`src/rtl/stage_sequencer.sv`:
```
// rtl/stage_sequencer.sv - one-hot stage sequencer with stall, flush, jump, skip, dwell counter and recovery
module stage_sequencer #(
   parameter int NUM_STAGES  = 5,
   parameter int RESET_STAGE = 0,
   parameter int CNT_WIDTH   = 8,
   parameter int IDX_WIDTH   = $clog2(NUM_STAGES)
) (
   input  logic                  clk,
   input  logic                  clear,
   input  logic                  advance,
   input  logic                  stall,
   input  logic                  flush,
   input  logic                  jump,
   input  logic [IDX_WIDTH-1:0]  jump_idx,
   input  logic [NUM_STAGES-1:0] skip_mask,
   output logic [NUM_STAGES-1:0] stage,
   output logic [IDX_WIDTH-1:0]  stage_idx,
   output logic [CNT_WIDTH-1:0]  stage_cycles,
   output logic                  wrapped,
   output logic                  err
);

   localparam int                  WW      = IDX_WIDTH + 1;
   localparam logic [IDX_WIDTH-1:0] RST_IDX = IDX_WIDTH'(RESET_STAGE);
   localparam logic [NUM_STAGES-1:0] ONE    = NUM_STAGES'(1);
   localparam logic [WW-1:0]       NUM_W   = WW'(NUM_STAGES);

   logic [NUM_STAGES-1:0] stage_q, stage_d;
   logic [IDX_WIDTH-1:0]  idx_q, idx_d;
   logic [CNT_WIDTH-1:0]  cnt_q, cnt_d, cnt_inc;
   logic                  wrapped_q, wrapped_d;
   logic                  err_q, err_d;
   logic                  one_hot;
   logic                  jump_oor;
   logic [IDX_WIDTH-1:0]  adv_idx;

   assign one_hot  = (stage_q != '0) && ((stage_q & (stage_q - ONE)) == '0);
   assign jump_oor = ({1'b0, jump_idx} >= NUM_W);
   assign cnt_inc  = (cnt_q == '1) ? cnt_q : cnt_q + CNT_WIDTH'(1);

   // Circular search for the next stage not bypassed; the reset stage is never bypassed.
   always_comb begin
      logic          found;
      logic [WW-1:0] cand_w;
      found   = 1'b0;
      adv_idx = idx_q;
      cand_w  = '0;
      for (int k = 1; k < NUM_STAGES; k++) begin
         cand_w = {1'b0, idx_q} + WW'(k);
         if (cand_w >= NUM_W) begin
            cand_w = cand_w - NUM_W;
         end
         if (!found && ((cand_w[IDX_WIDTH-1:0] == RST_IDX) ||
                        !skip_mask[cand_w[IDX_WIDTH-1:0]])) begin
            found   = 1'b1;
            adv_idx = cand_w[IDX_WIDTH-1:0];
         end
      end
   end

   // Prioritised next-state: recovery > flush > stall > jump > advance > hold.
   always_comb begin
      idx_d     = idx_q;
      cnt_d     = cnt_inc;
      wrapped_d = 1'b0;
      err_d     = 1'b0;
      if (!one_hot) begin
         idx_d = RST_IDX;
         cnt_d = '0;
         err_d = 1'b1;
      end else if (flush) begin
         idx_d = RST_IDX;
         cnt_d = '0;
      end else if (stall) begin
         idx_d = idx_q;
      end else if (jump) begin
         if (jump_oor) begin
            err_d = 1'b1;
         end else begin
            idx_d = jump_idx;
            cnt_d = '0;
         end
      end else if (advance) begin
         idx_d     = adv_idx;
         cnt_d     = '0;
         wrapped_d = (adv_idx <= idx_q);
      end
      stage_d        = '0;
      stage_d[idx_d] = 1'b1;
   end

   // State registers; stage vector and index are loaded from the same next index.
   always_ff @(posedge clk) begin
      if (clear) begin
         stage_q   <= ONE << RESET_STAGE;
         idx_q     <= RST_IDX;
         cnt_q     <= '0;
         wrapped_q <= 1'b0;
         err_q     <= 1'b0;
      end else begin
         stage_q   <= stage_d;
         idx_q     <= idx_d;
         cnt_q     <= cnt_d;
         wrapped_q <= wrapped_d;
         err_q     <= err_d;
      end
   end

   assign stage        = stage_q;
   assign stage_idx    = idx_q;
   assign stage_cycles = cnt_q;
   assign wrapped      = wrapped_q;
   assign err          = err_q;

endmodule

```
`config.mk`:
```
export PLATFORM = asap7
export DESIGN_NAME = stage_sequencer
export DESIGN_NICKNAME = d
export VERILOG_FILES = /design/src/rtl/stage_sequencer.sv
export SDC_FILE = /design/constraint.sdc
export NUM_CORES = 1
export LEC_CHECK = 0
export BUFFER_PORTS_ARGS = -buffer_cell BUFx3_ASAP7_75t_R
export CAP_MARGIN = 40
export CORE_ASPECT_RATIO = 0.6
export CORE_MARGIN = 1.5
export CORE_UTILIZATION = 30
export CORNER = WC
export CTS_CLUSTER_SIZE = 12
export DETAILED_ROUTE_END_ITERATION = 8
export PLACE_DENSITY = 0.53
export SYNTH_ARGS = -nofsm -noshare
export SYNTH_HDL_FRONTEND = slang
export SYNTH_SLANG_ARGS = --single-unit
```
`constraint.sdc`:
```
# times in ps, capacitances in fF
create_clock -name clk -period 573 [get_ports clk]
set_clock_uncertainty 5 [all_clocks]
set_input_delay 114.6 -clock clk [delete_from_list [all_inputs] [get_ports clk]]
set_output_delay 114.6 -clock clk [all_outputs]
set_load 3 [all_outputs]
```
### Yosys cells after proc, flatten, opt, wreduce, memory -nomap -nowiden

Cells that the tools add are included.

| word-level totals | value |
|---|---|
| output and inout port bits | 18 |
| register bits after elaboration | 18 |
| word-level logic and storage cells | 92 |
| input bits | 14 |

| cells by class | value |
|---|---|
| equality and inequality tests | 1 |
| add/sub/neg operators | 10 |
| order comparisons | 12 |
| reductions and logical operators | 24 |
| bitwise operators | 3 |
| muxes and demuxes | 37 |

Operators with widths:

| operator | number |
|---|---|
| $mux W3 | 14 |
| $mux W8 | 5 |
| $lt A3 B4 Y1 const B | 5 |
| $ge A4 B3 Y1 const B | 4 |
| $mux W1 | 13 |
| $bmux W1 S3 | 4 |
| $logic_not A3 Y1 | 4 |
| $sub A3 B3 Y3 const B | 4 |
| $add A3 B2 Y4 const B | 2 |
| $add A8 B1 Y8 const B | 1 |
| $eq A8 B8 Y1 const B | 1 |
| $logic_not A1 Y1 | 7 |
| $reduce_or A6 Y1 | 1 |
| $and A5 B5 Y5 | 1 |
| $logic_and A1 B1 Y1 | 5 |
| $logic_not A5 Y1 | 1 |
| $reduce_bool A5 Y1 | 1 |
| $sub A5 B1 Y5 const B | 1 |
| $add A3 B1 Y4 const B | 1 |
| $add A3 B3 Y4 const B | 1 |
| $logic_or A1 B1 Y1 | 4 |
| $demux W1 S3 | 1 |
| $ge A3 B1 Y1 const B | 1 |
| $ge A3 B3 Y1 const B | 1 |
| 3 further kinds | 4 |

### Longest topological paths before layout

Gate-level depths: netlist of run 1.

| logic depth | value |
|---|---|
| depth in word-level cells | 26 |
| mapped depth | 13 |
| gate-level depth less buffers | 9 |

### Worst setup path after synthesis of run 1

Ideal clock, no wire load.

| path | value |
|---|---|
| kind | reg-to-reg |
| start point | register idx_q[2] (netlist: stage_idx[2]) |
| end point | register stage_q[4] (netlist: stage[4]) |
| library setup time | 28.5 ps |
| data arrival time | 559.7 ps |
| period minus slack after synthesis | 593.2 ps |
| slack | -20.2 ps |
| cell stages (with the launch flop) | 13 |
| data required time | 539.5 ps |
| path buffers | 3 |
| cells stage by stage | DFFHQNx1 -> BUFx12f -> OR2x2 -> OA211x2 -> AO221x1 -> BUFx6f -> OA211x2 -> AND4x2 -> OR2x2 -> OAI21x1 -> AND3x1 -> BUFx6f -> AND3x4 |

| on the way | value |
|---|---|
| cells in the longest elaborated chain, start to end | 26 |
| elaborated cells on any way between the ends | 60 |
| those cells by class | 8 x add/sub; 6 x order compare; 27 x mux; 19 x reduce/logical |

Ends and longest elaborated chain:

| what | line | RTL |
|---|---|---|
| start, declared | 29 | `logic [IDX_WIDTH-1:0] idx_q, idx_d;` |
| start signal, assigned | 102 | `idx_q <= idx_d;` |
| $add A3 B1 Y4 | 49 | `cand_w = {1'b0, idx_q} + WW'(k);` |
| $ge A4 B3 Y1 / $sub A3 B3 Y3 (equally long branches) | 50, 51 |  |
| $mux W3 | 50 | `if (cand_w >= NUM_W) begin` |
| $bmux W1 S3 | 54 | `!skip_mask[cand_w[IDX_WIDTH-1:0]])) begin` |
| $mux W1 (not written as such) | 54 |  |
| $logic_not A1 Y1 | 54 |  |
| $logic_or A1 B1 Y1 | 53 | `if (!found && ((cand_w[IDX_WIDTH-1:0] == RST_IDX) \|\|` |
| $mux W1 | 53 |  |
| [... 10 more ...] | -- |  |
| $mux W3 | 76 | `end else if (jump) begin` |
| $mux W3 * | 74 | `end else if (stall) begin` |
| $mux W3 * | 71 | `end else if (flush) begin` |
| $mux W3 * | 67 | `if (!one_hot) begin` |
| $lt A3 B4 Y1 (not written as such) / $ge A3 B1 Y1 (equally long branches) | 89 | `stage_d[idx_d] = 1'b1;` |
| $logic_and A1 B1 Y1 (not written as such) | 89 |  |
| $mux W1 (not written as such) | 89 |  |
| $demux W1 S3 * | 89 |  |
| end signal, assigned | 95 | `stage_q <= ONE << RESET_STAGE;` |
| end signal, assigned | 101 | `stage_q <= stage_d;` |
| end, declared | 28 | `logic [NUM_STAGES-1:0] stage_q, stage_d;` |

Mark *: on every way between the ends. The rest lies on a longest branch, timed or not. The select of a mux whose other input is x is not followed.
A chain may end at the register's enable or synchronous reset.

### Final worst setup path of run 1

| path | value |
|---|---|
| start point | register idx_q[2] (netlist: stage_idx[2]) |
| end point | register stage_q[0] (netlist: stage[0]) |

Same word-level chain as after synthesis.

==> results by group, run 1 <==
STA
  – Final Setup Violations: 3
  – Worst hold slack: 49.5 ps
  – Achievable frequency: 1730 MHz
  – Crit share post-route: 101%
  – Worst slew pin tran: 81.1 ps
  – Fin worst setup slack: -5.21 ps
  – Final Hold Vio Count: 0
  – Slew Limit Fails: 0
  – RSZ-0062 raised after global routing: yes
  – Slew HR: 74.7%
  – Tmin final: 578 ps

Clock network
  – Clock transition at path regs: 31 ps
  – Worst-Skew Late Latency: 73 ps
  – CTS max path bufs: 2
  – Clk sinks: 18
  – Clock Tree Root: BUFx4
  – TritonCTS clock tree: done
  – Number of buffers created by CTS: 3
  – Hold Buf Count CTS: 0
  – H-tree levels: 1

Place
  – Dpl hpwl: 532 microns
  – Placed inst area: 32.6 sq um
  – PortBufs: 31
  – Global placer's final weighted congestion: 0.557

Synth
  – Dominant cell type by area after synthesis: DFFHQNx1
  – Avg Cell Area, Syn: 0.118 sq um
  – Post-synth ARST share: 0%
  – Adder-Cell Fraction of Synth Area: 1.49%
  – Yosys warns: 1
  – Synth top area share: 19.9%
  – Number of distinct library cells after synthesis: 46
  – Top FF cell, synth: DFFHQNx1
  – Post-synthesis xor/xnor area fraction: 4.87%
  – Compound-Gate Fraction of Synth Area: 29.1%
  – Register bit total from synthesis: 18
  – Largest family of logic cells by synthesized area: simple AND/OR/NAND/NOR gates
  – Largest cells by area after synthesis: DFFHQNx1, NAND2x1, XNOR2x2, INVx1, AND2x2
  – Mapped Cells: 223
  – Synth Cell Area: 26.3 sq um
  – Simple-gate portion of the synthesized area: 32.2%
  – Sequential area share after synthesis: 19.9%
  – Synthesized Nets: 237

Worst setup path
  – CP bufs+invs: 3
  – Nature of the critical path endpoint: flop
  – Crit path max-delay family: compound AO/OA/AOI/OAI gates
  – CP arrival: 630 ps
  – Crit Path Class: flop to flop
  – Crit path cell chain: INVx2, BUFx2, OR4x1, OA21x2, AND3x2, OA211x2, AO211x2, AO21x2, AND3x4, BUFx6f, NOR3x2
  – CP max-delay cell: DFFHQNx1
  – Max stage delay on crit path: 109 ps
  – Data required time of the worst path: 625 ps
  – Startpoint Class: flop
  – Crit Path Max Fanout: 8

Layout
  – Commonest non-fill, non-tap cell in the layout: BUFx3
  – Design Area, Final: 33.8 sq um
  – Fraction of layout cells with a size suffix above 1: 53.1%
  – Multi-input logic area: 18.0 sq um
  – Commonest cells after routing, fill and taps aside: BUFx3, BUFx2, INVx1, NAND2x1, DFFHQNx1
  – FILL cells: 450
  – Nets: 307
  – Utilization after layout: 40.0%
  – Area grow syn2layout: 28.3%
  – Area occupied by registers: 5.25 sq um
  – N_diodes: 0

Detailed routing
  – Routed len/inst: 1.85 microns
  – Final wirelength: 636 microns
  – DR vias: 2348
  – Routed vias/inst: 6.83
  – Number of detailed-route iterations in the first pass: 4
  – Post-route antenna net violation count: 0
  – DRC: 0
  – Iteration-0 DRC Markers: 43

Floorplanning
  – Die height: 10.3 microns
  – Ports: 32
  – Die width: 15.1 microns
  – Rows: 26
  – Die footprint: 155 sq um
  – Initial core utilization: 31.2%
  – Core Region: 84.5 sq um

Global route
  – Largest net degree at the start of global routing: 14
  – Vias in the first global route: 2051
  – First-pass GRT wire length: 1020 microns
  – Gr usage total: 5.07%
  – Total gr overflow: 0

Run status
  – Failing checks: setup timing
  – Status: finished with violations

Power
  – Static Leak: 0.486 uW
  – Max VDD drop: 0.774 mV
  – Final Power: 97.8 uW
  – PwrDens: 2890 nW/um^2

Run
  – Maxcap violations: 0

Hold path
  – Class of the most critical hold timing path: primary input to flop
-- layout make-up --
class                   instances  area share [%]
repair buffers                 84            21.9
inverters                      27            3.67
well taps                      52            4.49
clock buffers                   4            1.25
flip-flops and latches         18            15.5
multi-input cells             159            53.2
-- path summary, 6_finish.rpt --
check	startpoint	slack (ps)	depth (start not counted)	end
worst max register to register	stage_idx[2]	-5	11	stage[0]
worst min-delay path	clear	50	2	err
worst max-delay path	stage_idx[2]	-5	11	stage[0]
worst min register to register	stage_cycles[0]	103	1	stage_cycles[0]
-- through the flow --
step / instances / setup slack (ps) / setup TNS (ps)
after floorplan: 223 / -19.4 / -58.7
after global placement: 335 / -27.0 / -155
after detailed placement: 335 / -24.0 / -137
after CTS: 342 / -4.93 / -10.6
after global routing: 344 / -24.1 / -133
final: 344 / -5.21 / -9.55
-- cell families after synthesis --
family | after synthesis
compound gates | 60
buf+inv | 46
xor+xnor | 8
flops | 18
simple gates | 88
fa+ha+maj | 3
-- cells in the mapped netlist, drive strengths merged, types with 2 or more instances --
cell type and count:
BUF 19, OA211 7, AND4 9, OR4 8, OR2 7, INV 27, OR3 8, OAI21 5
AOI21 8, DFFHQN 18, AOI221 3, OA21 9, NOR2 11, AO31 2, NAND2 19, AND2 11
XNOR2 7, AO21 11, AND3 12, AO221 5, MAJ 3, AOI22 2
-- metal layers --
metal	global-route usage, %	up-vias	routed length (microns)
M7	0	-	0
M6	0	0	0
M5	1.51	0	24
M4	1.27	22	62
M3	7.42	139	232
M2	14.6	1266	316
M1	-	921	-
-- timing repair --
action | CTS | global route
setup buffers | 3 | 2
setup endpoints to repair | 8 | 7
cloned | 0 | 0
pin swaps | 13 | 5
resized for setup | 11 | 4
-- worst reg2reg max path, delay by kind of cell (launching register included) --
family	cells	stage delay, ps
AO/OA/AOI/OAI	4	174
buffers and inverters	3	110
flip-flops	1	109
AND/OR/NAND/NOR	4	165
-- power by group --
| group | internal (uW) | leakage [uW] | switching [uW] |
|---|---|---|---|
| Clock | 9.86 | 0.00684 | 8.93 |
| Sequential | 31.0 | 0.0468 | 0.926 |
| Combinational | 24.2 | 0.432 | 22.4 |
| Total | 65.0 | 0.486 | 32.3 |
-- registers in the layout, indices dropped and copies added, names as in the netlist --
signal        count
err               1
wrapped           1
stage_cycles      8
stage_idx         3
stage             5
No activity file was read; power rests on OpenSTA's default activity.
==> run 2: changes to the inputs <==
--- a/config.mk
+++ b/config.mk
@@ -14,6 +14,7 @@
 export CTS_CLUSTER_SIZE = 12
 export DETAILED_ROUTE_END_ITERATION = 8
 export PLACE_DENSITY = 0.53
+export RECOVER_POWER = 50
 export SYNTH_ARGS = -nofsm -noshare
 export SYNTH_HDL_FRONTEND = slang
 export SYNTH_SLANG_ARGS = --single-unit
==> results by group, run 2 (synthesis gave the netlist of run 1 again) <==
Run status
  – Status: finished with violations (unchanged)
  – Failing checks: setup timing (unchanged)

Worst setup path
  – CP arrival: 631 ps (was 630 ps)
  – Cell repeated most along the worst path: BUFx6f
  – Flop-to-flop setup slack: -6 ps (was -5 ps)
  – Startpoint Class: flop (unchanged)
  – Nature of the critical path endpoint: flop (unchanged)
  – Max stage delay on crit path: 109 ps (about the same)
  – Data required time of the worst path: 625 ps (about the same)
  – CP max-delay cell: DFFHQNx1 (unchanged)
  – Crit path cell chain: BUFx6f, BUFx6f, OR3x1, AO33x2, OR4x1, AND4x1, AO211x2, AO21x2, AND3x4, BUFx6f, NOR3x2 (was INVx2, BUFx2, OR4x1, OA21x2, AND3x2, OA211x2, AO211x2, AO21x2, AND3x4, BUFx6f, NOR3x2)
  – Crit Path Max Fanout: 8 (unchanged)
  – Crit Path Class: flop to flop (unchanged)

Layout
  – Area occupied by registers: 5.25 sq um (unchanged)
  – Nets: 307 (unchanged)
  – N_diodes: 0 (unchanged)
  – Design Area, Final: 33.6 sq um (was 33.8 sq um)
  – Multi-input logic area: 18.0 sq um (unchanged)
  – Final std cells w/o fill: 344 (unchanged)
  – Max reg flops: 8 (unchanged)
  – Commonest cells after routing, fill and taps aside: BUFx2, BUFx3, INVx1, NAND2x1, DFFHQNx1 (was BUFx3, BUFx2, INVx1, NAND2x1, DFFHQNx1)
  – Area grow syn2layout: 27.6% (was 28.3%)
  – Fraction of layout cells with a size suffix above 1: 53.1% (unchanged)
  – Commonest non-fill, non-tap cell in the layout: BUFx2 (was BUFx3)
  – FILL cells: 456 (was 450)

Global route
  – First-pass GRT wire length: 1020 microns (unchanged)
  – Gr usage total: 5.07% (unchanged)
  – Largest net degree at the start of global routing: 14 (unchanged)
  – Total gr overflow: 0 (unchanged)
  – Vias in the first global route: 2051 (unchanged)

STA
  – RSZ-0062 raised after global routing: yes (unchanged)
  – Worst hold slack: 49.6 ps (was 49.5 ps)
  – Tmin final: 579 ps (was 578 ps)
  – Crit share post-route: 101% (about the same)
  – Slew HR: 75.0% (was 74.7%)
  – Achievable frequency: 1730 MHz (about the same)
  – Final Setup Violations: 4 (was 3)
  – Slew Limit Fails: 0 (unchanged)
  – Worst slew pin tran: 80.0 ps (was 81.1 ps)
  – Final Hold Vio Count: 0 (unchanged)
  – Fin worst setup slack: -5.84 ps (was -5.21 ps)

Detailed routing
  – Iteration-0 DRC Markers: 57 (was 43)
  – DRC: 0 (unchanged)
  – Number of detailed-route iterations in the first pass: 4 (unchanged)
  – Routed vias/inst: 6.79 (was 6.83)
  – Routed len/inst: 1.86 microns (was 1.85 microns)
  – Post-route antenna net violation count: 0 (unchanged)
  – Final wirelength: 639 microns (was 636 microns)
  – DR vias: 2335 (was 2348)

Clock network
  – H-tree levels: 1 (unchanged)
  – Clk sinks: 18 (unchanged)
  – Clock Tree Root: BUFx4 (unchanged)
  – TritonCTS clock tree: done (unchanged)
  – Worst-Skew Late Latency: 73 ps (about the same)
  – Number of buffers created by CTS: 3 (unchanged)
  – Hold Buf Count CTS: 0 (unchanged)
  – Clock transition at path regs: 31 ps (about the same)
  – CTS max path bufs: 2 (unchanged)

Power
  – Max VDD drop: 0.776 mV (was 0.774 mV)
  – Static Leak: 0.473 uW (was 0.486 uW)
  – Final Power: 97.6 uW (was 97.8 uW)
  – PwrDens: 2900 nW/um^2 (was 2890 nW/um^2)

Place
  – PortBufs: 31 (unchanged)
  – Setup WS pre-CTS: -24.0 ps (unchanged)
  – Placed inst area: 32.6 sq um (unchanged)
  – Global placer's final weighted congestion: 0.557 (unchanged)
  – Cells after DPL: 335 (unchanged)
  – Dpl hpwl: 532 microns (unchanged)

Floorplanning
  – Ports: 32 (unchanged)
  – Die footprint: 155 sq um (unchanged)
  – Core Region: 84.5 sq um (unchanged)
  – Initial core utilization: 31.2% (unchanged)
  – Rows: 26 (unchanged)
  – Die height: 10.3 microns (unchanged)
  – Die width: 15.1 microns (unchanged)

Run
  – Maxcap violations: 0 (unchanged)

Hold path
  – Class of the most critical hold timing path: primary input to flop (unchanged)
==> run 2: final timing paths <==
kind / startpoint / to / cells after the start
max: stage_idx[2] / stage[0] / 11
min: clear / err / 2
max reg2reg: stage_idx[2] / stage[0] / 11
min reg2reg: stage_cycles[0] / stage_cycles[0] / 1
==> run 2: what timing repair did <==
action | in CTS | in global routing
endpoints found under the setup margin | 8 | 7
setup buffers | 3 | 2
resized for setup | 11 | 4
pin swaps | 13 | 5
==> run 2: critical path: cells and delay by family (launching register included) <==
kind | cells | cell delay, ps
DFF | 1 | 109
buffers and inverters | 3 | 105
AOI/OAI and AO/OA | 3 | 142
and+or+nand+nor | 5 | 199
==> run 2: final cells by class <==
cell class                 count  share of cell area [%]
inverter                      27                    3.69
sequential                    18                    15.6
tap                           52                    4.51
multi-input combinational    159                    53.5
timing repair buffer          84                    21.5
clock buffer                   4                    1.26
==> run 2: metrics by stage <==
step                setup TNS [ps]  utilization [%]
floorplan                    -58.7                -
global placement              -155             38.5
detailed placement            -137             38.5
CTS                          -10.6             39.7
global route                  -133             39.8
finish                       -12.4             39.8
==> run 2: routing by layer <==
| layer | wire length, microns | vias to the layer above | share of wire, % | global-route usage, % |
|---|---|---|---|---|
| M7 | 0 | - | 0 | 0 |
| M6 | 0 | 0 | 0 | 0 |
| M5 | 23 | 0 | 3.6 | 1.51 |
| M4 | 59 | 22 | 9.2 | 1.27 |
| M3 | 233 | 140 | 36 | 7.42 |
| M2 | 321 | 1252 | 50 | 14.6 |
| M1 | - | 921 | - | - |
==> run 2: power breakdown <==
part	switching, uW	internal (uW)	leakage, uW
Clock	8.94	9.86	0.00684
Sequential	0.920	31.0	0.0468
Combinational	22.5	24.0	0.420
==> run 3: changes to the inputs <==
--- a/config.mk
+++ b/config.mk
@@ -5,6 +5,7 @@
 export SDC_FILE = /design/constraint.sdc
 export NUM_CORES = 1
 export LEC_CHECK = 0
+export ABC_AREA = 1
 export BUFFER_PORTS_ARGS = -buffer_cell BUFx3_ASAP7_75t_R
 export CAP_MARGIN = 40
 export CORE_ASPECT_RATIO = 0.6
@@ -13,7 +14,7 @@
 export CORNER = WC
 export CTS_CLUSTER_SIZE = 12
 export DETAILED_ROUTE_END_ITERATION = 8
-export PLACE_DENSITY = 0.53
+export PLACE_DENSITY = 0.52
 export RECOVER_POWER = 50
 export SYNTH_ARGS = -nofsm -noshare
 export SYNTH_HDL_FRONTEND = slang
==> results by group, run 3 <==
Layout
  – Utilization after layout: 40.5% (was 39.8%)
  – Max reg flops: 8 (unchanged)
  – Commonest cells after routing, fill and taps aside: BUFx2, INVx1, BUFx3, NOR2x1, NAND2x1 (was BUFx2, BUFx3, INVx1, NAND2x1, DFFHQNx1)
  – Nets: 400 (was 307)
  – N_diodes: 0 (unchanged)
  – Commonest non-fill, non-tap cell in the layout: BUFx2 (unchanged)
  – Area grow syn2layout: 31.7% (was 27.6%)
  – Fraction of layout cells with a size suffix above 1: 42.9% (was 53.1%)

Floorplanning
  – Ports: 32 (unchanged)
  – Die width: 16.3 microns (was 15.1 microns)
  – Core Region: 104 sq um (was 84.5 sq um)
  – Die footprint: 180 sq um (was 155 sq um)
  – Initial core utilization: 30.7% (was 31.2%)
  – Rows: 29 (was 26)
  – Die height: 11.0 microns (was 10.3 microns)

Synth
  – Largest cells by area after synthesis: DFFHQNx1, AOI21x1, OAI21x1, NOR2x1, NAND2x1 (was DFFHQNx1, NAND2x1, XNOR2x2, INVx1, AND2x2)
  – Avg Cell Area, Syn: 0.112 sq um (was 0.118 sq um)
  – Post-synth ARST share: 0% (unchanged)
  – Most frequent cells after synthesis: INVx1, NOR2x1, NAND2x1 (was INVx1, DFFHQNx1, NAND2x1)
  – Synth top area share: 16.4% (was 19.9%)
  – Synthesized Nets: 300 (was 237)
  – Register bit total from synthesis: 18 (unchanged)
  – Mapped Cells: 286 (was 223)
  – Number of distinct library cells after synthesis: 34 (was 46)
  – Top FF cell, synth: DFFHQNx1 (unchanged)
  – Top-count cell post-synth: INVx1 (unchanged)
  – Synth Cell Area: 32.0 sq um (was 26.3 sq um)
  – Dominant cell type by area after synthesis: DFFHQNx1 (unchanged)
  – Yosys warns: 1 (unchanged)
  – Sequential area share after synthesis: 16.4% (was 19.9%)

Worst setup path
  – Crit path cell chain: BUFx3, XNOR2x2, BUFx6f, AOI21x1, OAI21x1, NAND3x2, INVx5, NAND2x2, NOR2x2, AOI21x1, OAI21x1, AOI21x1, NOR3x2, AOI21x1 (was BUFx6f, BUFx6f, OR3x1, AO33x2, OR4x1, AND4x1, AO211x2, AO21x2, AND3x4, BUFx6f, NOR3x2)
  – Crit Path Max Fanout: 7 (was 8)
  – Crit path max-delay family: compound AO/OA/AOI/OAI gates (was simple AND/OR/NAND/NOR gates)
  – Nature of the critical path endpoint: flop (unchanged)
  – Cell repeated most along the worst path: AOI21x1 (was BUFx6f)
  – Data required time of the worst path: 623 ps (was 625 ps)
  – Max stage delay on crit path: 100 ps (was 109 ps)
  – CP arrival: 652 ps (was 631 ps)
  – Startpoint Class: flop (unchanged)
  – Crit Path Class: flop to flop (unchanged)
  – CP bufs+invs: 3 (unchanged)
  – CP max-delay cell: DFFHQNx2 (was DFFHQNx1)

Power
  – Static Leak: 0.581 uW (was 0.473 uW)
  – Max VDD drop: 0.659 mV (was 0.776 mV)
  – PwrDens: 2910 nW/um^2 (was 2900 nW/um^2)

Detailed routing
  – Routed wl M3: 268 microns (was 233 microns)
  – Routed vias/inst: 5.86 (was 6.79)
  – DRC: 0 (unchanged)
  – WL M4: 43 microns (was 59 microns)
  – Routed len/inst: 1.57 microns (was 1.86 microns)
  – Number of detailed-route iterations in the first pass: 4 (unchanged)
  – Final wirelength: 694 microns (was 639 microns)
  – Iteration-0 DRC Markers: 29 (was 57)
  – Post-route antenna net violation count: 0 (unchanged)
  – DR vias: 2597 (was 2335)
  – M2 WL: 364 microns (was 321 microns)
  – Max Used Layer: M5 (unchanged)

Clock network
  – Clk sinks: 18 (unchanged)
  – Clock Tree Root: BUFx4 (unchanged)
  – H-tree levels: 1 (unchanged)
  – Clock transition at path regs: 33 ps (was 31 ps)
  – Number of buffers created by CTS: 3 (unchanged)
  – Worst-Skew Late Latency: 75 ps (was 73 ps)
  – TritonCTS clock tree: done (unchanged)
  – CTS max path bufs: 2 (unchanged)

Hold path
  – Class of the most critical hold timing path: primary input to flop (unchanged)

STA
  – RSZ-0062 raised after global routing: yes (unchanged)
  – Worst slew pin tran: 101 ps (was 80.0 ps)
  – Tmin final: 602 ps (was 579 ps)
  – Final Setup Violations: 9 (was 4)
  – Fin worst setup slack: -29.2 ps (was -5.84 ps)
  – Crit share post-route: 105% (was 101%)
  – Final Hold Vio Count: 0 (unchanged)
  – Achievable frequency: 1660 MHz (was 1730 MHz)
  – Slew Limit Fails: 0 (unchanged)
  – Slew HR: 68.4% (was 75.0%)
  – Worst hold slack: 54.3 ps (was 49.6 ps)

Place
  – PortBufs: 31 (unchanged)
  – Global placer's final weighted congestion: 0.551 (was 0.557)
  – Dpl hpwl: 604 microns (was 532 microns)
  – Setup WS pre-CTS: -62.4 ps (was -24.0 ps)

Global route
  – Total gr overflow: 0 (unchanged)
  – Gr usage total: 4.76% (was 5.07%)
  – First-pass GRT wire length: 1120 microns (was 1020 microns)
  – Vias in the first global route: 2313 (was 2051)
  – Largest net degree at the start of global routing: 12 (was 14)

Run status
  – Status: finished with violations (unchanged)
  – Failing checks: setup timing (unchanged)

Run
  – Maxcap violations: 0 (unchanged)
run 3: cell type report:
cell class / count / area [sq um]
tap: 58 / 1.69
inverter: 59 / 2.81
sequential: 18 / 5.26
multi-input combinational: 198 / 22.9
fill: 555 / 61.9
timing repair buffer: 106 / 9.04
clock buffer: 4 / 0.423
run 3: through the flow:
stage	cell area (sq um)	TNS, ps	cells	total power, uW
2_1_floorplan	32.2	-52.6	286	82.1
3_5_place_dp	40.3	-420	424	100
6_report	42.1	-184	443	122
4_1_cts	41.9	-201	439	123
5_1_grt	42.1	-392	443	127
3_3_place_gp	40.3	-404	424	100
run 3: worst paths after layout:
| path | from | end | slack, ps | cells after the start |
|---|---|---|---|---|
| worst max register to register | stage_idx[0] | stage[0] | -29 | 14 |
| worst min register to register | stage_cycles[0] | stage_cycles[0] | 92 | 1 |
| worst max-delay path | stage_idx[0] | stage[0] | -29 | 14 |
| worst min-delay path | clear | err | 54 | 2 |
run 3: routing by layer:
metal,up-vias,track usage [%]
M3,80,7.58
M6,0,0
M2,1392,13.3
M4,19,1.49
M7,-,0
M5,0,0.867
M1,1106,-
run 3: cells by family (layout without fill, tap and decap cells):
logic type | after synthesis | after routing | share of synthesized area (%)
AOI/OAI and AO/OA | 81 | 81 | 29.3
xor gates and xnor gates | 5 | 5 | 2.51
DFF | 18 | 18 | 16.4
and+or+nand+nor | 112 | 112 | 38.7
buffers and inverters | 70 | 169 | 13.1
run 3: worst register-to-register path: cells and delay by family (launching register included):
family,cells,stage delay (ps)
flip-flops,1,100
AND/OR/NAND/NOR,4,148
XOR/XNOR,1,61
buffers and inverters,3,101
AO/OA/AOI/OAI,6,169
run 3: power breakdown:
group | switching [uW] | internal [uW]
clock network | 9.59 | 9.87
logic | 40.1 | 30.5
registers | 0.649 | 31.1
total | 50.3 | 71.5
run 3: what timing repair did:
item | 4_1_cts | 5_1_grt
pin swaps | 16 | 16
endpoints found under the hold margin | 0 | 0
setup buffers | 11 | 4
hold buffers | 0 | 0
resized for setup | 8 | 2
endpoints found under the setup margin | 9 | 9
